This design was run with modified .lib files in place of the original ASAP7 PDK's. Gate delays, capacitances and power were changed (see the excerpt below), so these are not the results of the original ASAP7. The PDK's .lef, .gds and wire RC files are unchanged.

`config.mk`:
```
export PLATFORM = asap7
export DESIGN_NAME = pc_sequencer
export DESIGN_NICKNAME = d
export VERILOG_FILES = /design/src/rtl/pc_sequencer.sv
export SDC_FILE = /design/constraint.sdc
export NUM_CORES = 1
export LEC_CHECK = 0
export ABC_CLOCK_PERIOD_IN_PS = 1030
export BC_NLDM_LIB_FILES = /design/modified/asap7sc7p5t_AO_RVT_FF_nldm_211120.lib /design/modified/asap7sc7p5t_INVBUF_RVT_FF_nldm_220122.lib /design/modified/asap7sc7p5t_OA_RVT_FF_nldm_211120.lib /design/modified/asap7sc7p5t_SIMPLE_RVT_FF_nldm_211120.lib /design/modified/asap7sc7p5t_SEQ_RVT_FF_nldm_220123.lib
export BUFFER_PORTS_ARGS = -buffer_cell BUFx2_ASAP7_75t_R
export CAP_MARGIN = 20
export CORE_MARGIN = 1
export CORE_UTILIZATION = 50
export CORNER = BC
export CTS_CLUSTER_SIZE = 24
export DETAILED_ROUTE_END_ITERATION = 8
export PLACE_DENSITY = 0.79
export SETUP_SLACK_MARGIN = 30.0
export SYNTH_ARGS = -nofsm -noshare
export SYNTH_HDL_FRONTEND = slang
export SYNTH_SLANG_ARGS = --single-unit
```
`constraint.sdc`:
```
# times in ps, capacitances in fF
create_clock -name clk -period 1030 [get_ports clk]
set_clock_uncertainty 15 [all_clocks]
set_input_delay 154.5 -clock clk [delete_from_list [all_inputs] [get_ports clk]]
set_output_delay 154.5 -clock clk [all_outputs]
set_load 5 [all_outputs]
```
`src/rtl/pc_sequencer.sv`:
```
// pc_sequencer: PC register, next-PC selection and a hardware return-address stack
// for the single-cycle datapath. Priority: jr > ret > jal > jump > taken branch > pc+1.
module pc_sequencer #(
   parameter int unsigned N        = 8,
   parameter int unsigned DEPTH    = 4,
   parameter logic [N-1:0] RESET_PC = '0
) (
   input  logic                       clk,
   input  logic                       rst,
   input  logic                       en,
   input  logic [N-1:0]               imm,
   input  logic [N-1:0]               rs_val,
   input  logic                       branch,
   input  logic                       zero,
   input  logic                       jump,
   input  logic                       jal,
   input  logic                       jr,
   input  logic                       ret,
   output logic [N-1:0]               pc,
   output logic [N-1:0]               pc_plus1,
   output logic [$clog2(DEPTH+1)-1:0] sp,
   output logic                       ovf,
   output logic                       unf
);

   localparam int unsigned SPW = $clog2(DEPTH + 1);

   logic [N-1:0]   pc_q, pc_d;
   logic [SPW-1:0] sp_q, sp_d;
   logic           ovf_q, ovf_d;
   logic           unf_q, unf_d;
   logic [N-1:0]   stack_q [DEPTH];
   logic [N-1:0]   stack_d [DEPTH];
   logic [N-1:0]   top;
   logic           push;

   assign pc       = pc_q;
   assign pc_plus1 = pc_q + N'(1);
   assign sp       = sp_q;
   assign ovf      = ovf_q;
   assign unf      = unf_q;

   // Select stack[sp-1]; yields 0 when the stack is empty (never used then).
   always_comb begin
      top = '0;
      for (int i = 0; i < DEPTH; i++) begin
         if (SPW'(i) == sp_q - SPW'(1)) begin
            top = stack_q[i];
         end
      end
   end

   // Next-state selection; everything holds unless en is high.
   always_comb begin
      pc_d    = pc_q;
      sp_d    = sp_q;
      ovf_d   = ovf_q;
      unf_d   = unf_q;
      push    = 1'b0;
      stack_d = stack_q;
      if (en) begin
         if (jr) begin
            pc_d = rs_val;
         end else if (ret) begin
            if (sp_q != '0) begin
               pc_d = top;
               sp_d = sp_q - SPW'(1);
            end else begin
               unf_d = 1'b1;
               pc_d  = pc_plus1;
            end
         end else if (jal) begin
            pc_d = imm;
            if (sp_q < SPW'(DEPTH)) begin
               push = 1'b1;
               sp_d = sp_q + SPW'(1);
            end else begin
               // Full stack: flag it, keep contents, still take the call.
               ovf_d = 1'b1;
            end
         end else if (jump) begin
            pc_d = imm;
         end else if (branch && zero) begin
            pc_d = pc_plus1 + imm;
         end else begin
            pc_d = pc_plus1;
         end
      end
      for (int i = 0; i < DEPTH; i++) begin
         if (push && (SPW'(i) == sp_q)) begin
            stack_d[i] = pc_plus1;
         end
      end
   end

   // State registers with asynchronous active-high reset.
   always_ff @(posedge clk or posedge rst) begin
      if (rst) begin
         pc_q  <= RESET_PC;
         sp_q  <= '0;
         ovf_q <= 1'b0;
         unf_q <= 1'b0;
         for (int i = 0; i < DEPTH; i++) begin
            stack_q[i] <= '0;
         end
      end else begin
         pc_q  <= pc_d;
         sp_q  <= sp_d;
         ovf_q <= ovf_d;
         unf_q <= unf_d;
         for (int i = 0; i < DEPTH; i++) begin
            stack_q[i] <= stack_d[i];
         end
      end
   end

endmodule

```
`asap7_excerpts/config.mk`:
```
# Some lines of asap7/config.mk
# A value set with ?= is a default, which the design's own settings replace.
export DONT_USE_CELLS          = *x1p*_ASAP7* *xp*_ASAP7*
export DONT_USE_CELLS          += SDF* ICG*
export IO_PLACER_H             ?= M4
export IO_PLACER_V             ?= M5
export MIN_ROUTING_LAYER       ?= M2
export MIN_CLK_ROUTING_LAYER   ?= M4
export MAX_ROUTING_LAYER       ?= M7
```
`asap7_excerpts/tech.lef`:
```
# Some lines of asap7/lef/asap7_tech_1x_201209.lef
LAYER M1
  TYPE ROUTING ;
  DIRECTION VERTICAL ;
  PITCH 0.036 ;
  WIDTH 0.018 ;
END M1
LAYER M2
  TYPE ROUTING ;
  DIRECTION HORIZONTAL ;
  WIDTH 0.018 ;
  PITCH 0.045 0.036 ;
END M2
LAYER M3
  TYPE ROUTING ;
  DIRECTION VERTICAL ;
  PITCH 0.036 ;
  WIDTH 0.018 ;
END M3
LAYER M4
  TYPE ROUTING ;
  DIRECTION HORIZONTAL ;
  PITCH 0.048 ;
  WIDTH 0.024 ;
END M4
LAYER M5
  TYPE ROUTING ;
  DIRECTION VERTICAL ;
  PITCH 0.048 ;
  WIDTH 0.024 ;
END M5
LAYER M6
  TYPE ROUTING ;
  DIRECTION HORIZONTAL ;
  PITCH 0.064 ;
  WIDTH 0.032 ;
END M6
LAYER M7
  TYPE ROUTING ;
  DIRECTION VERTICAL ;
  PITCH 0.064 ;
  WIDTH 0.032 ;
  TYPE ROUTING ;
  DIRECTION VERTICAL ;
END M7
# Some lines of asap7/lef/asap7sc7p5t_28_R_1x_220121a.lef
SITE asap7sc7p5t
  CLASS CORE ;
  SIZE 0.054 BY 0.270 ;
END asap7sc7p5t
```
`asap7_excerpts/setRC.tcl`:
```
# Some lines of asap7/setRC.tcl
# Resistance in kohm and capacitance in fF, per um of wire. Final timing uses extracted values instead.
set_layer_rc -layer M2 -resistance 4.62311E-02 -capacitance 1.84542E-01
set_layer_rc -layer M3 -resistance 3.63251E-02 -capacitance 1.53955E-01
set_layer_rc -layer M4 -resistance 2.03083E-02 -capacitance 1.89434E-01
set_layer_rc -layer M5 -resistance 1.93005E-02 -capacitance 1.71593E-01
set_layer_rc -layer M6 -resistance 1.18619E-02 -capacitance 1.76146E-01
set_layer_rc -layer M7 -resistance 1.25311E-02 -capacitance 1.47030E-01
set_wire_rc -signal -resistance 3.23151E-02 -capacitance 1.73323E-01
set_wire_rc -clock -resistance 5.13971E-02 -capacitance 1.44549E-01
```
`asap7_excerpts/modified/cells.lib`:
```
/* modified .lib: these are not the original PDK's values */
/* An excerpt, not the whole library; the values are the modified ones that the flow read. It holds,
   for a selection of cell families, the type with the most total area after synthesis of run 1.
   Some cells of the worst setup path after synthesis of run 1 are included. Some of that path's
   arcs have their delay table, with only the index points near the path's slews and loads. Of an
   arc's conditions, only those that set its delay on the path are kept. The other tables are
   samples, cut to their first index points. All files have the units and conditions of the first.
   Everything else is left out. */
/* /design/modified/asap7sc7p5t_AO_RVT_FF_nldm_211120.lib (modified) */
library (asap7sc7p5t_AO_RVT_FF_nldm_211120) {
  delay_model : table_lookup;
  capacitive_load_unit (1,ff);
  leakage_power_unit : "1pW";
  time_unit : "1ps";
  voltage_unit : "1V";
  nom_voltage : 0.77;
  lu_table_template (delay_template_7x7_x1) {
    variable_1 : input_net_transition;
    variable_2 : total_output_net_capacitance;
  }
  power_lut_template (power_template_7x7_x1) {
    variable_1 : input_transition_time;
    variable_2 : total_output_net_capacitance;
  }
  cell (AO21x1_ASAP7_75t_R) {
    area : 0.08748;
    leakage_power () {
      value : 47.5688;
    }
    pin (Y) {
      direction : output;
      function : "(A1 * A2) + (B)";
      internal_power () {
        related_pin : "B";
        when : "(!A1 * !A2)";
        rise_power (power_template_7x7_x1) {
          index_1 ("5, 10");
          index_2 ("0.72, 1.44, 2.88");
          values ( \
            "0.133282, 0.139553, 0.14499", \
            "0.126883, 0.132042, 0.13767" \
          );
        }
      }
    }
    pin (A1) {
      direction : input;
      capacitance : 0.76261;
    }
    pin (A2) {
      direction : input;
      capacitance : 0.780033;
    }
    pin (B) {
      direction : input;
      capacitance : 0.780389;
    }
  }
  cell (AO221x1_ASAP7_75t_R) {
    area : 0.1458;
    pin (Y) {
      direction : output;
      function : "(A1 * A2) + (B1 * B2) + (C)";
      timing () {
        related_pin : "B1";
        timing_sense : positive_unate;
        timing_type : combinational;
        when : "(A1 * !A2 * B2 * !C)";
        cell_fall (delay_template_7x7_x1) {
          index_1 ("5, 10");
          index_2 ("1.44, 2.88, 5.76");
          values ( \
            "32.893, 39.3952, 50.663", \
            "34.7738, 41.2669, 52.5613" \
          );
        }
      }
    }
    pin (A1) {
      direction : input;
      capacitance : 0.64501;
    }
    pin (A2) {
      direction : input;
      capacitance : 0.602961;
    }
    pin (B1) {
      direction : input;
      capacitance : 0.701635;
    }
    pin (B2) {
      direction : input;
      capacitance : 0.661231;
    }
    pin (C) {
      direction : input;
      capacitance : 0.657327;
    }
  }
}
/* /design/modified/asap7sc7p5t_INVBUF_RVT_FF_nldm_220122.lib (modified) */
library (asap7sc7p5t_INVBUF_RVT_FF_nldm_211120) {
  lu_table_template (delay_template_7x7_x1) {
    variable_1 : input_net_transition;
    variable_2 : total_output_net_capacitance;
  }
  cell (BUFx2_ASAP7_75t_R) {
    area : 0.0729;
    leakage_power () {
      value : 56.5361;
    }
    pin (Y) {
      direction : output;
      function : "A";
    }
    pin (A) {
      direction : input;
      capacitance : 0.836711;
    }
  }
  cell (BUFx3_ASAP7_75t_R) {
    area : 0.08748;
    pin (Y) {
      direction : output;
      function : "A";
      timing () {
        related_pin : "A";
        timing_sense : positive_unate;
        timing_type : combinational;
        cell_fall (delay_template_7x7_x1) {
          index_1 ("20, 40, 80");
          index_2 ("5.76, 11.52");
          values ( \
            "29.4624, 36.1517", \
            "36.1798, 43.0006", \
            "45.5851, 52.5659" \
          );
        }
      }
    }
    pin (A) {
      direction : input;
      capacitance : 1.00559;
    }
  }
  cell (INVx1_ASAP7_75t_R) {
    area : 0.04374;
    leakage_power () {
      value : 32.6162;
    }
    pin (Y) {
      direction : output;
      function : "!A";
      timing () {
        related_pin : "A";
        timing_sense : negative_unate;
        timing_type : combinational;
        cell_fall (delay_template_7x7_x1) {
          index_1 ("10, 20, 40, 80");
          index_2 ("0.72, 1.44, 2.88, 5.76");
          values ( \
            "7.56535, 10.159, 14.5532, 23.0075", \
            "9.52499, 13.0051, 18.3794, 27.199", \
            "11.9693, 16.6614, 23.9287, 34.8799", \
            "14.8558, 21.152, 30.7469, 45.6024" \
          );
        }
      }
    }
    pin (A) {
      direction : input;
      capacitance : 0.888831;
    }
  }
}
/* /design/modified/asap7sc7p5t_OA_RVT_FF_nldm_211120.lib (modified) */
library (asap7sc7p5t_OA_RVT_FF_nldm_211120) {
  lu_table_template (delay_template_7x7_x1) {
    variable_1 : input_net_transition;
    variable_2 : total_output_net_capacitance;
  }
  cell (OA21x2_ASAP7_75t_R) {
    area : 0.10206;
    leakage_power () {
      value : 131.416;
    }
    pin (Y) {
      direction : output;
      function : "(A1 * B) + (A2 * B)";
      timing () {
        related_pin : "A2";
        timing_sense : positive_unate;
        timing_type : combinational;
        cell_fall (delay_template_7x7_x1) {
          index_1 ("10, 20, 40");
          index_2 ("1.44, 2.88, 5.76");
          values ( \
            "14.4474, 16.3703, 19.625", \
            "16.8174, 18.7495, 21.9968", \
            "20.5229, 22.5355, 25.8614" \
          );
        }
      }
    }
    pin (A1) {
      direction : input;
      capacitance : 0.735845;
    }
    pin (A2) {
      direction : input;
      capacitance : 0.771703;
    }
    pin (B) {
      direction : input;
      capacitance : 0.757222;
    }
  }
}
/* /design/modified/asap7sc7p5t_SIMPLE_RVT_FF_nldm_211120.lib (modified) */
library (asap7sc7p5t_SIMPLE_RVT_FF_nldm_250407) {
  lu_table_template (delay_template_7x7) {
    variable_1 : input_net_transition;
    variable_2 : total_output_net_capacitance;
  }
  power_lut_template (power_template_7x7) {
    variable_1 : input_transition_time;
    variable_2 : total_output_net_capacitance;
  }
  cell (AND2x2_ASAP7_75t_R) {
    area : 0.08748;
    cell_leakage_power : 115.151;
    leakage_power () {
      value : 115.151;
    }
    pin (Y) {
      direction : output;
      function : "(A * B)";
    }
    pin (A) {
      direction : input;
      capacitance : 0.797393;
    }
    pin (B) {
      direction : input;
      capacitance : 0.813586;
    }
  }
  cell (AND5x1_ASAP7_75t_R) {
    area : 0.11664;
    pin (Y) {
      direction : output;
      function : "(A * B * C * D * E)";
      timing () {
        related_pin : "C";
        timing_sense : positive_unate;
        timing_type : combinational;
        cell_rise (delay_template_7x7) {
          index_1 ("20, 40, 80");
          index_2 ("5.76, 11.52, 23.04");
          values ( \
            "43.9959, 59.75, 89.9338", \
            "46.8206, 62.6279, 92.8225", \
            "50.9617, 67.0069, 97.3734" \
          );
        }
      }
    }
    pin (A) {
      direction : input;
      capacitance : 0.797751;
    }
    pin (B) {
      direction : input;
      capacitance : 0.734665;
    }
    pin (C) {
      direction : input;
      capacitance : 0.732673;
    }
    pin (D) {
      direction : input;
      capacitance : 0.732219;
    }
    pin (E) {
      direction : input;
      capacitance : 0.790171;
    }
  }
  cell (FAx1_ASAP7_75t_R) {
    area : 0.20412;
    cell_leakage_power : 155.61;
    leakage_power () {
      value : 155.61;
    }
    pin (CON) {
      direction : output;
      function : "(!A * !B) + (!A * !CI) + (!B * !CI)";
      timing () {
        related_pin : "CI";
        timing_sense : negative_unate;
        timing_type : combinational;
        when : "(!A * B)";
        cell_rise (delay_template_7x7) {
          index_1 ("10, 20, 40, 80");
          index_2 ("5.76, 11.52, 23.04");
          values ( \
            "35.6177, 61.1827, 112.258", \
            "38.3067, 63.9491, 115.028", \
            "43.7737, 69.4617, 120.568", \
            "54.8597, 80.6166, 131.749" \
          );
        }
      }
    }
    pin (SN) {
      direction : output;
      function : "(A * B * !CI) + (A * !B * CI) + (!A * B * CI) + (!A * !B * !CI)";
    }
    pin (A) {
      direction : input;
      capacitance : 2.59497;
    }
    pin (B) {
      direction : input;
      capacitance : 2.84731;
    }
    pin (CI) {
      direction : input;
      capacitance : 2.09714;
    }
  }
  cell (NAND2x1_ASAP7_75t_R) {
    area : 0.08748;
    cell_leakage_power : 52.5764;
    leakage_power () {
      value : 52.5764;
    }
    pin (Y) {
      direction : output;
      function : "(!A) + (!B)";
      timing () {
        related_pin : "A";
        timing_sense : negative_unate;
        timing_type : combinational;
        cell_rise (delay_template_7x7) {
          index_1 ("5, 10, 20");
          index_2 ("0.72, 1.44");
          values ( \
            "9.92632, 12.4892", \
            "12.0243, 14.6025", \
            "15.7367, 18.8044" \
          );
        }
      }
      internal_power () {
        related_pin : "B";
        rise_power (power_template_7x7) {
          index_1 ("5, 10");
          index_2 ("0.72, 1.44, 2.88");
          values ( \
            "0.264172, 0.288825, 0.311383", \
            "0.24094, 0.26233, 0.287209" \
          );
        }
      }
    }
    pin (A) {
      direction : input;
      capacitance : 1.30557;
    }
    pin (B) {
      direction : input;
      capacitance : 1.30747;
    }
  }
  cell (NOR2x1_ASAP7_75t_R) {
    area : 0.08748;
    cell_leakage_power : 56.4237;
    leakage_power () {
      value : 56.4237;
    }
    pin (Y) {
      direction : output;
      function : "(!A * !B)";
      timing () {
        related_pin : "B";
        timing_sense : negative_unate;
        timing_type : combinational;
        cell_fall (delay_template_7x7) {
          index_1 ("20, 40, 80");
          index_2 ("0.72, 1.44");
          values ( \
            "11.982, 15.54", \
            "15.118, 19.743", \
            "19.2667, 25.3516" \
          );
        }
      }
    }
    pin (A) {
      direction : input;
      capacitance : 1.25286;
    }
    pin (B) {
      direction : input;
      capacitance : 1.26982;
    }
  }
  cell (OR3x1_ASAP7_75t_R) {
    area : 0.08748;
    cell_leakage_power : 66.9822;
    leakage_power () {
      value : 66.9822;
    }
    pin (Y) {
      direction : output;
      function : "(A) + (B) + (C)";
    }
    pin (A) {
      direction : input;
      capacitance : 0.902099;
    }
    pin (B) {
      direction : input;
      capacitance : 0.846198;
    }
    pin (C) {
      direction : input;
      capacitance : 0.89185;
    }
  }
  cell (OR5x1_ASAP7_75t_R) {
    area : 0.11664;
    pin (Y) {
      direction : output;
      function : "(A) + (B) + (C) + (D) + (E)";
      timing () {
        related_pin : "B";
        timing_sense : positive_unate;
        timing_type : combinational;
        cell_rise (delay_template_7x7) {
          index_1 ("10, 20");
          index_2 ("0.72, 1.44");
          values ( \
            "13.0657, 15.0293", \
            "15.5406, 17.5051" \
          );
        }
      }
    }
    pin (A) {
      direction : input;
      capacitance : 0.782929;
    }
    pin (B) {
      direction : input;
      capacitance : 0.72102;
    }
    pin (C) {
      direction : input;
      capacitance : 0.718254;
    }
    pin (D) {
      direction : input;
      capacitance : 0.718814;
    }
    pin (E) {
      direction : input;
      capacitance : 0.775076;
    }
  }
  cell (TIEHIx1_ASAP7_75t_R) {
    area : 0.04374;
    cell_leakage_power : 1.00322;
    leakage_power () {
      value : 1.00322;
    }
    pin (H) {
      direction : output;
      function : "1";
    }
  }
  cell (XNOR2x2_ASAP7_75t_R) {
    area : 0.16038;
    cell_leakage_power : 109.599;
    leakage_power () {
      value : 109.599;
    }
    pin (Y) {
      direction : output;
      function : "(A * B) + (!A * !B)";
    }
    pin (A) {
      direction : input;
      capacitance : 1.62336;
    }
    pin (B) {
      direction : input;
      capacitance : 1.52151;
    }
  }
  cell (XOR2x2_ASAP7_75t_R) {
    area : 0.16038;
    pin (Y) {
      direction : output;
      function : "(A * !B) + (!A * B)";
      timing () {
        related_pin : "A";
        timing_sense : non_unate;
        timing_type : combinational;
        cell_rise (delay_template_7x7) {
          index_1 ("10, 20, 40");
          index_2 ("2.88, 5.76, 11.52");
          values ( \
            "32.8354, 38.1556, 47.7349", \
            "35.9236, 41.2471, 50.8289", \
            "40.4612, 45.771, 55.3417" \
          );
        }
      }
    }
    pin (A) {
      direction : input;
      capacitance : 1.49374;
    }
    pin (B) {
      direction : input;
      capacitance : 1.62261;
    }
  }
}
/* /design/modified/asap7sc7p5t_SEQ_RVT_FF_nldm_220123.lib (modified) */
library (asap7sc7p5t_SEQ_RVT_FF_nldm_220123) {
  lu_table_template (delay_template_7x7) {
    variable_1 : input_net_transition;
    variable_2 : total_output_net_capacitance;
  }
  power_lut_template (passive_power_template_7x1) {
    variable_1 : input_transition_time;
  }
  cell (DFFASRHQNx1_ASAP7_75t_R) {
    area : 0.37908;
    leakage_power () {
      value : 181.137;
    }
    pin (QN) {
      direction : output;
      function : "IQN";
      timing () {
        related_pin : "CLK";
        timing_sense : non_unate;
        timing_type : rising_edge;
        cell_fall (delay_template_7x7) {
          index_1 ("5, 10");
          index_2 ("2.88, 5.76, 11.52, 23.04");
          values ( \
            "44.4188, 53.5704, 68.3294, 94.6755", \
            "45.8798, 55.0287, 69.7871, 96.1105" \
          );
        }
      }
    }
    pin (CLK) {
      direction : input;
      capacitance : 0.754728;
      internal_power () {
        when : "(!D * !RESETN * !SETN * !QN)";
        rise_power (passive_power_template_7x1) {
          index_1 ("5, 10");
          values ( \
            "0.56865, 0.560422" \
          );
        }
      }
    }
    pin (D) {
      direction : input;
      capacitance : 0.935144;
    }
    pin (RESETN) {
      direction : input;
      capacitance : 1.20436;
    }
    pin (SETN) {
      direction : input;
      capacitance : 1.74669;
    }
    ff (IQN,IQNN) {
      clear : "!SETN";
      clocked_on : "CLK";
      next_state : "!D";
      preset : "!RESETN";
    }
  }
}
```
(results with the modified .lib)
Word level (Yosys, flattened, before mapping)
Cells that the tools add are included.
Word-level totals
  register bits: 45
  output and inout bits: 21
Cells by class
  add/sub/neg operators: 4
  $lt $le $gt $ge: 1
  equal/unequal tests: 7
  muxes and demuxes: 19
  bitwise logic cells: 4
  reduce and logical (&&, ||, !) cells: 13
Operators by type and width (number)
  $mux 8: 10
  $eq 2x3->1 const A: 4
  $mux 3: 4
  $reduce_and 5->1: 2
  $add 8x1->8 const B: 1
  $add 8x8->8: 1
  $eq 1x3->1 const A: 2
  $logic_not 3->1: 2
  $logic_and 1x1->1: 5
  $mux 1: 5
  $not 1->1: 4
  $reduce_and 4->1: 1
  $reduce_bool 2->1: 2
  $add 3x1->3 const B: 1
  $lt 3x3->1 const B: 1
  $reduce_bool 3->1: 1
  $sub 3x1->3 const B: 1
  $ne 2x1->1 const B: 1

Depth between registers and ports, before layout
Gate-level depths: netlist of run 1.
  depth after elaboration: 9
  depth in mapped cells: 13
  depth with buffers taken out: 12

Worst setup path before layout of run 1
Ideal clock, no wire load.
  path kind: register to register
  start point: reg pc_q[0] (netlist: pc[0])
  end point: reg pc_q[5] (netlist: pc[5])
  setup time: 14.9 ps
  arrival: 457.5 ps
  data required time: 1000.1 ps
  path slack: 542.6 ps
  cell stages (with the launch flop): 14
  path buffers: 1
  cell sequence: DFFASRHQNx1 -> BUFx3 -> XOR2x2 -> INVx1 -> FAx1 -> INVx1 -> FAx1 -> NOR2x1 -> OA21x2 -> AO221x1 -> NOR2x1 -> AND5x1 -> OR5x1 -> AO221x1
Between the ends
  longest elaborated chain between the ends: 7
Ends and longest elaborated chain
  start, declared: line 28  | logic [N-1:0] pc_q, pc_d;
  start signal, assigned: line 107  | pc_q <= pc_d;
  $add 8x1->8: line 38  | assign pc_plus1 = pc_q + N'(1);
  named net pc_plus1[1]: line 20  | output logic [N-1:0] pc_plus1,
  $add 8x8->8: line 84  | pc_d = pc_plus1 + imm;
  $mux 8: line 83  | end else if (branch && zero) begin
  $mux 8: line 81  | end else if (jump) begin
  $mux 8: line 72  | end else if (jal) begin
  $mux 8: line 64  | end else if (ret) begin
  $mux 8: line 62  | if (jr) begin
The timed path passes the listed nets, and every way through them passes these cells.
A chain may end at the register's enable or synchronous reset.

Worst setup path in the final report of run 1
  start point: reg pc_q[0] (netlist: pc[0])
  end point: reg pc_q[5] (netlist: pc[5])
Between the ends
  longest elaborated chain between the ends: 7
Ends and longest elaborated chain (line)
  $add 8x1->8 *: 38
  $add 8x8->8: 84
  $mux 8: 83
  $mux 8: 81
  $mux 8: 72
  $mux 8 *: 64
  $mux 8 *: 62
Mark *: on every way between the ends. The rest lies on a longest branch, timed or not.

Use of the excerpt's cells after synthesis of run 1
Cells by type
  DFFASRHQNx1: number 45, area of all instances 17.059 um2
  AO21x1: number 44, area of all instances 3.849 um2
  NAND2x1: number 32, area of all instances 2.799 um2
  NOR2x1: number 26, area of all instances 2.274 um2
  OA21x2: number 20, area of all instances 2.041 um2
  XNOR2x2: number 10, area of all instances 1.604 um2
  AO221x1: number 10, area of all instances 1.458 um2
  AND2x2: number 16, area of all instances 1.400 um2
  INVx1: number 30, area of all instances 1.312 um2
  BUFx2: number 14, area of all instances 1.021 um2
  OR3x1: number 8, area of all instances 0.700 um2
  FAx1: number 2, area of all instances 0.408 um2
  BUFx3: number 4, area of all instances 0.350 um2
  XOR2x2: number 2, area of all instances 0.321 um2
  OR5x1: number 2, area of all instances 0.233 um2
  AND5x1: number 1, area of all instances 0.117 um2
  TIEHIx1: number 1, area of all instances 0.044 um2
  types not in the excerpt (26): number 86, area of all instances 10.264 um2
  all cells: number 353, area of all instances 47.254 um2

Worst setup path after synthesis of run 1, arc by arc
Ideal clock, no wire load.
Start of the path
  path kind: register to register
  launch clock arrival: 0.0 ps
Arcs
  DFFASRHQNx1: pins CLK->QN, edges rise->fall, input transition 0.0 ps, fanout 5, load 9.34 fF, arc delay 61.3 ps
  BUFx3: pins A->Y, edges fall->fall, input transition 54.0 ps, fanout 10, load 10.29 fF, arc delay 44.9 ps
  XOR2x2: pins A->Y, edges fall->rise, input transition 29.5 ps, fanout 7, load 9.68 fF, arc delay 49.9 ps
  INVx1: pins A->Y, edges rise->fall, input transition 39.2 ps, fanout 2, load 4.11 fF, arc delay 28.4 ps
  FAx1: pins B->CON, edges fall->rise, input transition 36.1 ps, fanout 3, load 3.46 fF, arc delay 33.4 ps
  INVx1: pins A->Y, edges rise->fall, input transition 49.1 ps, fanout 1, load 2.10 fF, arc delay 21.2 ps
  FAx1: pins CI->CON, edges fall->rise, input transition 26.7 ps, fanout 6, load 6.20 fF, arc delay 42.1 ps
  NOR2x1: pins B->Y, edges rise->fall, input transition 74.0 ps, fanout 2, load 1.37 fF, arc delay 24.0 ps
  OA21x2: pins A2->Y, edges fall->fall, input transition 29.2 ps, fanout 1, load 0.70 fF, arc delay 17.5 ps
  AO221x1: pins B1->Y, edges fall->fall, input transition 5.5 ps, fanout 3, load 2.90 fF, arc delay 39.7 ps
  NOR2x1: pins B->Y, edges fall->rise, input transition 29.8 ps, fanout 2, load 2.21 fF, arc delay 22.0 ps
  AND5x1: pins C->Y, edges rise->rise, input transition 29.1 ps, fanout 1, load 0.71 fF, arc delay 31.4 ps
  OR5x1: pins B->Y, edges rise->rise, input transition 12.9 ps, fanout 1, load 0.70 fF, arc delay 13.7 ps
  AO221x1: pins B1->Y, edges rise->rise, input transition 7.3 ps, fanout 1, load 0.94 fF, arc delay 28.1 ps
At the end point
  arrival: 457.5 ps
  data required time: 1000.1 ps
  path slack: 542.6 ps

(results with the modified .lib)
==> summary.md, run 1 <==
| Metric | Value |
|---|---|
| Run status | `finished clean` |
| Final design area excluding fillers | `53.5 µm²` |
| Sequential fraction of the synthesis area | `36.1%` |
| CP max stage cell | `DFFASRHQNx1` |
| Crit share post-route | `48.2%` |
| Root buffer cell | `BUFx2` |
| CTS Buf Count | `5` |
| Least-Margin Pin Slew | `285 ps` |
| Clk slew on worst S/H paths | `63 ps` |
| Post-cts resize count | `0` |
| Die ar. | `137 µm²` |
| Number of global-route vias before repair | `3269` |
| Worst path bufs/invs | `2` |
| Sink Count | `45` |
| Hold WC Path Type | `reg2reg` |
| Io pins | `46` |
| Max Fanout on Critical Path | `14` |
| Total GRT Usage | `9.21%` |
| Max IR drop VDD | `2.03 mV` |
| DRT antenna net count | `0` |
| Total power | `528 µW` |
| H-Tree Depth | `2` |
| DR iter-0 viols | `98` |
| Rel. slew slack | `10.8%` |
| Delay of the slowest critical-path stage | `90 ps` |
| Share of cells above drive strength 1 | `31.8%` |
| Post-CTS setup buffers | `0` |
| Via Count | `3632` |
| CTS tree | `built` |
| DR pass1 iterations | `4` |
| Largest net degree at the start of global routing | `46` |
| Drt drc | `0` |
| Critical Path Source Type | `register` |
| Fillcell total | `480` |
| Final GP Congestion | `0.550` |
| DRT Wirelength | `1030 µm` |
| Chip Height | `11.7 µm` |
| FP Rows | `35` |
| Crit path max-delay family | `simple AND/OR/NAND/NOR gates` |
| Yosys top cell area share | `36.1%` |
| Finished Core Util | `58.5%` |
| Synth area leaders | `DFFASRHQNx1 36%, AO21x1 8.1%, NAND2x1 5.9%, NOR2x1 4.8%, OA21x2 4.3%` |
| Max Freq | `2010 MHz` |
| Maximum capacitance violations | `0` |
| WL/cell | `2.06 µm` |
| Count of final hold-check violations | `0` |
| Post-DP Area | `52.6 µm²` |
| Crit path DAT | `538 ps` |
| Synth area leader | `DFFASRHQNx1` |
| Asr flop ratio synth | `100%` |
| Cells after synthesis | `353` |
| Global-route wire length before repair | `1650 µm` |
| Crit Path Class | `reg2reg` |
| Final net count | `454` |
| Worst-path cell chain | `XOR2x2 -> INVx1 -> FAx1 -> INVx1 -> FAx1 -> NOR2x1 -> OA21x2 -> AO221x1 -> NOR2x1 -> AND5x1 -> OR5x1 -> AO221x1` |
| Layout Area Growth over Synthesis | `13.2%` |
| Synth Cell Area | `47.3 µm²` |
| Pwr/cell area | `9880 mW/mm²` |
| Slew Limit Fails | `0` |
| Synth Flop Type | `DFFASRHQNx1` |
| Synth unique cells | `43` |
| Post-DP HPWL | `748 µm` |
| Starting density of the core | `51.7%` |
| # setup viols final | `0` |
| Flops & latches, synth | `45` |
| Worst-Skew Late Latency | `72 ps` |
| Area of the core | `91.3 µm²` |
| Fin Setup TNS | `0 ps` |
| Worst endpoint required time | `1072 ps` |
| ANT cells | `0` |
| Static Leak | `0.0243 µW` |
| Max clock buf depth | `2` |
| I/O Buffers | `45` |
| Min Tclk post-route | `497 ps` |
| Die Wd | `11.7 µm` |
| Grt ovf | `0` |
| Critical Path Sink Type | `register` |
| Number of synthesis warnings | `1` |
| Avg Inst Size Synth | `0.134 µm²` |
| CTS hold repair buffers | `0` |
| Fin Hold WS | `34.6 ps` |
| Avg Vias per Cell | `7.29` |
| RSZ-0062 raised after global routing | `no` |
layout make-up:
cell class / count / area, µm² / share of cell area [%]
sequential: 45 / 17.1 / 31.9
clock inverter: 3 / 0.510 / 0.954
clock buffer: 5 / 0.365 / 0.682
multi-input combinational: 251 / 26.7 / 49.9
tap: 70 / 2.04 / 3.82
tie: 45 / 1.97 / 3.68
inverter: 34 / 1.59 / 2.97
timing repair buffer: 45 / 3.28 / 6.13
routing by layer:
metal	up-vias	track usage [%]	wire length, µm
M7	-	0	0
M6	0	0	0
M5	0	1.77	22
M4	25	2.15	136
M3	266	18.4	495
M2	2002	22.5	373
M1	1339	-	-
power breakdown:
part / internal, µW / total [µW] / switching, µW
clock network: 17.5 / 51.3 / 33.7
registers: 187 / 231 / 44.8
logic: 123 / 246 / 123
flip-flops by register name, indices dropped and copies added, names as in the netlist:
name / cells
sp: 3
unf: 1
ovf: 1
pc: 8
stack_q: 32
kinds of logic (layout without fill, tap and decap cells):
group	after synthesis	in the layout	share of synthesized area [%]
AO/OA/AOI/OAI	115	115	27.4
XOR/XNOR	12	12	4.07
buffers and inverters	56	87	7.37
adder cells (fa/ha/maj)	3	3	1.14
flip-flops	45	45	36.1
AND/OR/NAND/NOR	121	121	23.9
other	1	45	0.0926
through the flow:
step                std cells  worst slack [ps]
global placement          490               530
finish                    498               533
detailed placement        490               525
global route              498               520
CTS                       498               538
floorplan                 397               543
Yosys cell counts (7+ instances only):
cell,count
OA211x2,11
AND2x2,16
AO21x1,44
XNOR2x2,10
OAI21x1,7
AO221x1,10
AND3x1,12
BUFx2,14
OA21x2,20
OR3x1,8
NOR2x1,26
NAND2x1,32
INVx1,30
DFFASRHQNx1,45
placed cells by master (no fill, tap or decap), drive strengths merged, types with 3 or more instances in the layout:
| cell | count |
|---|---|
| NOR2 | 26 |
| INV | 36 |
| TIEHI | 45 |
| DFFASRHQN | 45 |
| OA211 | 11 |
| OR4 | 5 |
| AOI21 | 3 |
| AO221 | 10 |
| AO21 | 44 |
| OAI21 | 7 |
| XNOR2 | 10 |
| OA21 | 20 |
| OR3 | 11 |
| OAI22 | 5 |
| AND3 | 12 |
| AND4 | 5 |
| OR5 | 3 |
| NAND2 | 32 |
| NOR3 | 3 |
| BUF | 50 |
| AND2 | 16 |
| OR2 | 5 |
worst min-delay path: cells and delay by family, from the launching register on:
kind / cells / cell delay (ps)
compound gates: 1 / 10
flops: 1 / 48
simple gates: 1 / 9
worst paths after layout:
path,startpoint,endpoint,slack [ps],cells after the start
min in group asynchronous,rst,stack_q[24],129,2
max in group asynchronous,rst,sp[2],807,2
max,pc[0],pc[5],533,12
min reg2reg,stack_q[16],stack_q[16],35,2
max reg2reg,pc[0],pc[5],533,12
min,stack_q[16],stack_q[16],35,2
No activity file was read; power rests on OpenSTA's default activity.
==> inputs of run 2 (changes only) <==
--- a/config.mk
+++ b/config.mk
@@ -5,7 +5,8 @@
 export SDC_FILE = /design/constraint.sdc
 export NUM_CORES = 1
 export LEC_CHECK = 0
-export ABC_CLOCK_PERIOD_IN_PS = 1030
+export ABC_AREA = 1
+export ABC_CLOCK_PERIOD_IN_PS = 437
 export BC_NLDM_LIB_FILES = /design/modified/asap7sc7p5t_AO_RVT_FF_nldm_211120.lib /design/modified/asap7sc7p5t_INVBUF_RVT_FF_nldm_220122.lib /design/modified/asap7sc7p5t_OA_RVT_FF_nldm_211120.lib /design/modified/asap7sc7p5t_SIMPLE_RVT_FF_nldm_211120.lib /design/modified/asap7sc7p5t_SEQ_RVT_FF_nldm_220123.lib
 export BUFFER_PORTS_ARGS = -buffer_cell BUFx2_ASAP7_75t_R
 export CAP_MARGIN = 20
@@ -14,7 +15,7 @@
 export CORNER = BC
 export CTS_CLUSTER_SIZE = 24
 export DETAILED_ROUTE_END_ITERATION = 8
-export PLACE_DENSITY = 0.79
+export PLACE_DENSITY = 0.82
 export SETUP_SLACK_MARGIN = 30.0
 export SYNTH_ARGS = -nofsm -noshare
 export SYNTH_HDL_FRONTEND = slang
==> constraint.sdc (replaced) <==
# times in ps, capacitances in fF
create_clock -name clk -period 437 [get_ports clk]
set_clock_uncertainty 15 [all_clocks]
set_input_delay 65.55 -clock clk [delete_from_list [all_inputs] [get_ports clk]]
set_output_delay 65.55 -clock clk [all_outputs]
set_load 5 [all_outputs]
(results with the modified .lib)
==> summary.md, run 2 <==
| Metric | Value |
|---|---|
| Min Tclk post-route | `391 ps` |
| Maximum capacitance violations | `0` |
| Die ar. | `138 µm²` |
| Fin Setup TNS | `0 ps` |
| M3 routed WL | `501 µm` |
| Post-DP HPWL | `772 µm` |
| WL M4 | `119 µm` |
| Global-route wire length before repair | `1650 µm` |
| Top cells by count, synth | `60 x INVx1, 45 x DFFASRHQNx1, 37 x NAND2x1` |
| Critical Path Source Type | `register` |
| Largest register FFs | `32` |
| Pwr/cell area | `18400 mW/mm²` |
| Yosys top cell area share | `35.8%` |
| Grt ovf | `0` |
| Crit Path Class | `reg2out` |
| Max Fanout on Critical Path | `7` |
| Total GRT Usage | `9.19%` |
| Most frequent cells in the layout | `58 x INVx1, 55 x BUFx2, 45 x DFFASRHQNx1, 45 x TIEHIx1, 37 x NAND2x1` |
| Max Freq | `2560 MHz` |
| WL M2 | `366 µm` |
| Static Leak | `0.0268 µW` |
| RSZ-0062 raised after global routing | `no` |
| Clk slew on worst S/H paths | `60 ps` |
| Worst-Skew Late Latency | `70 ps` |
| Layout Area Growth over Synthesis | `16.5%` |
| Cells after synthesis | `377` |
| DR pass1 iterations | `4` |
| Asr flop ratio synth | `100%` |
| Max IR drop VDD | `5.42 mV` |
| DRT antenna net count | `0` |
| Die Wd | `11.8 µm` |
| Critical Path Sink Type | `output pin` |
| Synth area leader | `DFFASRHQNx1` |
| Flops & latches, synth | `45` |
| Hold WC Path Type | `in2reg` |
| DR iter-0 viols | `88` |
| CTS tree | `built` |
| H-Tree Depth | `2` |
| Run status | `finished clean` |
| Commonest non-fill, non-tap cell in the layout | `INVx1` |
| Number of global-route vias before repair | `3373` |
| Chip Height | `11.8 µm` |
| I/O Buffers | `45` |
| Slew Limit Fails | `0` |
| Drt drc | `0` |
| ANT cells | `0` |
| WL/cell | `1.85 µm` |
| Area of the core | `91.9 µm²` |
| Synth Cell Area | `47.7 µm²` |
| Crit path DAT | `310 ps` |
| Most common cell in the netlist | `INVx1` |
| Finished Core Util | `60.5%` |
| Reg with most FFs | `stack_q` |
| Synth area leaders | `DFFASRHQNx1 36%, NAND2x1 6.8%, OAI21x1 6.1%, AO21x1 5.9%, AND3x1 5.5%` |
| Sequential fraction of the synthesis area | `35.8%` |
| FP Rows | `35` |
| DRT Wirelength | `1010 µm` |
| Number of synthesis warnings | `1` |
| # setup viols final | `0` |
| Least-Margin Pin Slew | `285 ps` |
| Root buffer cell | `BUFx2` |
| Share of cells above drive strength 1 | `32.4%` |
| Avg Inst Size Synth | `0.127 µm²` |
| Synth unique cells | `37` |
| Avg Vias per Cell | `6.68` |
| R2R Setup Slk | `64 ps` |
| Sink Count | `45` |
| Via Count | `3639` |
| Synth Flop Type | `DFFASRHQNx1` |
| Starting density of the core | `51.9%` |
| CTS Buf Count | `5` |
| Largest net degree at the start of global routing | `46` |
| Final GP Congestion | `0.580` |
| Count of final hold-check violations | `0` |
| Final net count | `501` |
| Crit share post-route | `89.4%` |
| Max clock buf depth | `2` |
| Worst endpoint required time | `356 ps` |
| Io pins | `46` |
| Rel. slew slack | `11.0%` |
[run 2: cell types whose count changed after synthesis, moves of 5 or more]
cell     delta
AND3x1     +18
NAND2x1     +5
OA22x2      +5
XOR2x2      +8
OAI21x1    +18
XNOR2x2     -9
INVx1      +30
BUFx2       -8
OA21x2      +5
AO21x1     -12
AO221x1     -6
OA211x2     -8
OR3x1       -7
[run 2: cell families after synthesis]
group	after synthesis	synth area share, %
xor+xnor	12	4.06
flops	45	35.8
compound gates	106	24.8
fa+ha+maj	5	1.68
simple gates	128	24.6
other cells	1	0.0917
buf+inv	80	9.05
[run 2: final cells by class]
class / count / area, µm²
clock inverters: 2 / 0.175
flip-flops and latches: 45 / 17.1
clock buffers: 6 / 0.481
multi-input cells: 251 / 26.3
repair buffers: 61 / 4.61
inverters: 65 / 2.95
well taps: 70 / 2.04
tie cells: 45 / 1.97
fillers: 501 / 36.3
[run 2: stage by stage]
step                      area (µm²)  cells  power, µW  hold slack (ps)  worst slack [ps]
after floorplan                 49.6    421        817             32.1              64.9
after global placement          53.8    524        885             33.2              74.4
after detailed placement        53.8    524        889             33.4              71.5
after CTS                       55.1    539       1010            0.785              30.7
after global routing            55.6    545       1050            0.243              37.1
final                           55.6    545       1020            0.401              46.3
[run 2: worst max-delay path, cell delays in order (launching register included)]
cell         delay (ps)
DFFASRHQNx1          54
BUFx3                26
OR2x4                26
OR4x2                40
NAND2x2              39
INVx2                17
BUFx2                33
[run 2: power breakdown]
part | internal (µW) | switching [µW]
logic | 224 | 263
clock network | 45.4 | 73.5
registers | 362 | 52.8
[run 2: routing by layer]
metal | share of wire [%] | up-vias | GRT usage (%)
M1 | - | 1383 | -
M2 | 36 | 1977 | 21.6
M3 | 50 | 252 | 19.3
M4 | 12 | 27 | 1.78
M5 | 2.3 | 0 | 1.97
M6 | 0 | 0 | 0
M7 | 0 | - | 0
[run 2: worst paths after layout]
path                              from          end  depth (start not counted)
setup / recovery                 pc[0]  pc_plus1[6]                          6
hold / removal               rs_val[6]        pc[6]                          4
setup reg to reg                 pc[0]        pc[5]                         13
hold reg to reg            stack_q[13]  stack_q[13]                          2
max in group asynchronous          rst        pc[4]                          2
min in group asynchronous          rst  stack_q[26]                          2
[run 2: repair_timing]
| action | CTS | global route |
|---|---|---|
| setup buffers | 4 | 4 |
| hold buffers | 3 | 2 |
| setup endpoints to repair | 1 | 1 |
| gates resized for setup | 0 | 1 |
| hold endpoints to repair | 3 | 2 |
==> inputs of run 3 (changes only) <==
--- a/config.mk
+++ b/config.mk
@@ -10,7 +10,7 @@
 export BC_NLDM_LIB_FILES = /design/modified/asap7sc7p5t_AO_RVT_FF_nldm_211120.lib /design/modified/asap7sc7p5t_INVBUF_RVT_FF_nldm_220122.lib /design/modified/asap7sc7p5t_OA_RVT_FF_nldm_211120.lib /design/modified/asap7sc7p5t_SIMPLE_RVT_FF_nldm_211120.lib /design/modified/asap7sc7p5t_SEQ_RVT_FF_nldm_220123.lib
 export BUFFER_PORTS_ARGS = -buffer_cell BUFx2_ASAP7_75t_R
 export CAP_MARGIN = 20
-export CORE_MARGIN = 1
+export CORE_MARGIN = 1.5
 export CORE_UTILIZATION = 50
 export CORNER = BC
 export CTS_CLUSTER_SIZE = 24
==> constraint.sdc (replaced) <==
# times in ps, capacitances in fF
create_clock -name clk -period 437 [get_ports clk]
set_clock_uncertainty 15 [all_clocks]
set_input_delay 21.85 -clock clk [delete_from_list [all_inputs] [get_ports clk]]
set_output_delay 21.85 -clock clk [all_outputs]
set_load 5 [all_outputs]
(results with the modified .lib)
==> summary.md, run 3 (synthesis results as in run 2) <==
| Metric | Value |
|---|---|
| Run status | `finished clean` |
| R2r endpoint | `pc[7]` |
| Die Wd | `12.8 µm` |
| Max IR drop VDD | `5.49 mV` |
| DRT Wirelength | `1100 µm` |
| Critical Path Sink Type | `register` |
| Root buffer cell | `BUFx2` |
| H-Tree Depth | `2` |
| R2R depth | `15` |
| Max Fanout on Critical Path | `7` |
| Via Count | `3853` |
| Combinational Power Share | `48.1%` |
| Fin Setup TNS | `0 ps` |
| Worst R2R Start | `pc[0]` |
| FP Rows | `35` |
| Total power | `1040 µW` |
| Crit path DAT | `429 ps` |
| Internal power | `636 µW` |
| RSZ-0062 raised after global routing | `no` |
| WL M2 | `378 µm` |
| Most frequent cells in the layout | `100 x BUFx2, 59 x INVx1, 45 x DFFASRHQNx1, 45 x TIEHIx1, 37 x NAND2x1` |
| DRT antenna net count | `0` |
| Maximum capacitance violations | `0` |
| Sink Count | `45` |
| M3 routed WL | `577 µm` |
| I/O Buffers | `45` |
| Flop pwr share | `40.4%` |
| Global-route wire length before repair | `1790 µm` |
| Count of final hold-check violations | `0` |
| Starting density of the core | `51.9%` |
| Sw frac | `38.6%` |
| Multi-input logic area | `26.3 µm²` |
| Least-Margin Pin Slew | `267 ps` |
| DR pass1 iterations | `3` |
| Max clock buf depth | `2` |
| Layout Area Growth over Synthesis | `21.8%` |
| CP endpoint | `pc[7]` |
| Number of global-route vias before repair | `3697` |
| Static Leak | `0.0277 µW` |
| Crit Path Class | `reg2reg` |
| Final net count | `538` |
| Total GRT Usage | `8.28%` |
| # setup viols final | `0` |
| Drt drc | `0` |
| Largest net degree at the start of global routing | `46` |
| Crit share post-route | `88.5%` |
| Post-DP HPWL | `815 µm` |
| Pwr/cell area | `17800 mW/mm²` |
| Max Freq | `2590 MHz` |
| Die ar. | `163 µm²` |
| Clk slew on worst S/H paths | `65 ps` |
| Slew Limit Fails | `0` |
| Reg with most FFs | `stack_q` |
| CTS Buf Count | `5` |
| Avg Vias per Cell | `6.62` |
| CTS tree | `built` |
| Fillcell total | `477` |
| Critical Path Source Type | `register` |
| Worst endpoint required time | `479 ps` |
| Chip Height | `12.8 µm` |
| Clock power frac | `11.5%` |
| WL M4 | `114 µm` |
| Commonest non-fill, non-tap cell in the layout | `BUFx2` |
| Rel. slew slack | `16.5%` |
| Sequential standard cell area | `17.1 µm²` |
| DR iter-0 viols | `61` |
| Final GP Congestion | `0.563` |
| CP startpoint | `pc[0]` |
| Min Tclk post-route | `387 ps` |
| Switching pwr | `399 µW` |
| R2R Setup Slk | `50 ps` |
| Hold WC Path Type | `in2async` |
| Share of cells above drive strength 1 | `37.1%` |
| Io pins | `46` |
| Area of the core | `91.9 µm²` |
| Worst-Skew Late Latency | `73 ps` |
| ANT cells | `0` |
| Grt ovf | `0` |
| Largest register FFs | `32` |
| WL/cell | `1.88 µm` |
[run 3: final cells by class]
type / instances / share of cell area [%]
multi-input combinational: 251 / 45.2
tap: 70 / 3.51
timing repair buffer: 98 / 12.4
inverter: 65 / 5.04
clock buffer: 5 / 0.627
tie: 45 / 3.39
clock inverter: 3 / 0.477
sequential: 45 / 29.4
[run 3: repair_timing]
item                                    CTS  global route
endpoints found under the setup margin    1             0
endpoints found under the hold margin    10             0
resized for setup                         0             0
hold buffers                             50             0
setup buffers                             2             0
[run 3: per-stage QoR]
step	instances	utilization [%]	cell area [µm²]	setup slack, ps	hold slack, ps
floorplan	421	-	49.6	64.9	8.15
global placement	522	58.4	53.7	84.5	27.1
detailed placement	522	58.4	53.7	78.4	27.3
CTS	582	63.3	58.1	55.5	2.82
global route	582	63.3	58.1	40.1	2.60
finish	582	63.3	58.1	50.2	0.868
[run 3: worst min path at each step]
stage / startpoint / slack [ps] / end
after floorplan: rs_val[0] / 8 / pc[0]
after global placement: rs_val[0] / 27 / pc[0]
after detailed placement: rs_val[0] / 27 / pc[0]
after CTS: imm[0] / 3 / pc[0]
after global routing: imm[0] / 3 / pc[0]
final: rst / 0.9 / sp[2]
[run 3: power groups by stage]
| stage | Sequential (µW) | Combinational (µW) | Clock, µW |
|---|---|---|---|
| final | 419 | 498 | 119 |
| after global routing | 422 | 514 | 124 |
| after CTS | 418 | 496 | 120 |
| after detailed placement | 426 | 462 | 0 |
| after global placement | 425 | 459 | 0 |
| after floorplan | 413 | 404 | 0 |
[run 3: critical path, stage by stage (launching register included)]
cell         delay (ps)
DFFASRHQNx1          54
BUFx3                33
XOR2x2               43
INVx1                24
FAx1                 21
INVx1                23
FAx1                 23
AND3x1               28
OAI21x1              12
OA31x2               16
OAI21x1               8
OAI21x1               6
AND2x2               15
BUFx2                19
OAI21x1               7
BUFx2                19
[run 3: per-layer routing]
metal | global-route usage (%) | part of all wire, % | vias up
M3 | 18.0 | 53 | 269
M4 | 1.81 | 10 | 25
M5 | 1.86 | 2.4 | 0
M1 | - | - | 1456
M2 | 18.3 | 35 | 2103
M6 | 0 | 0 | 0
M7 | 0 | 0 | -
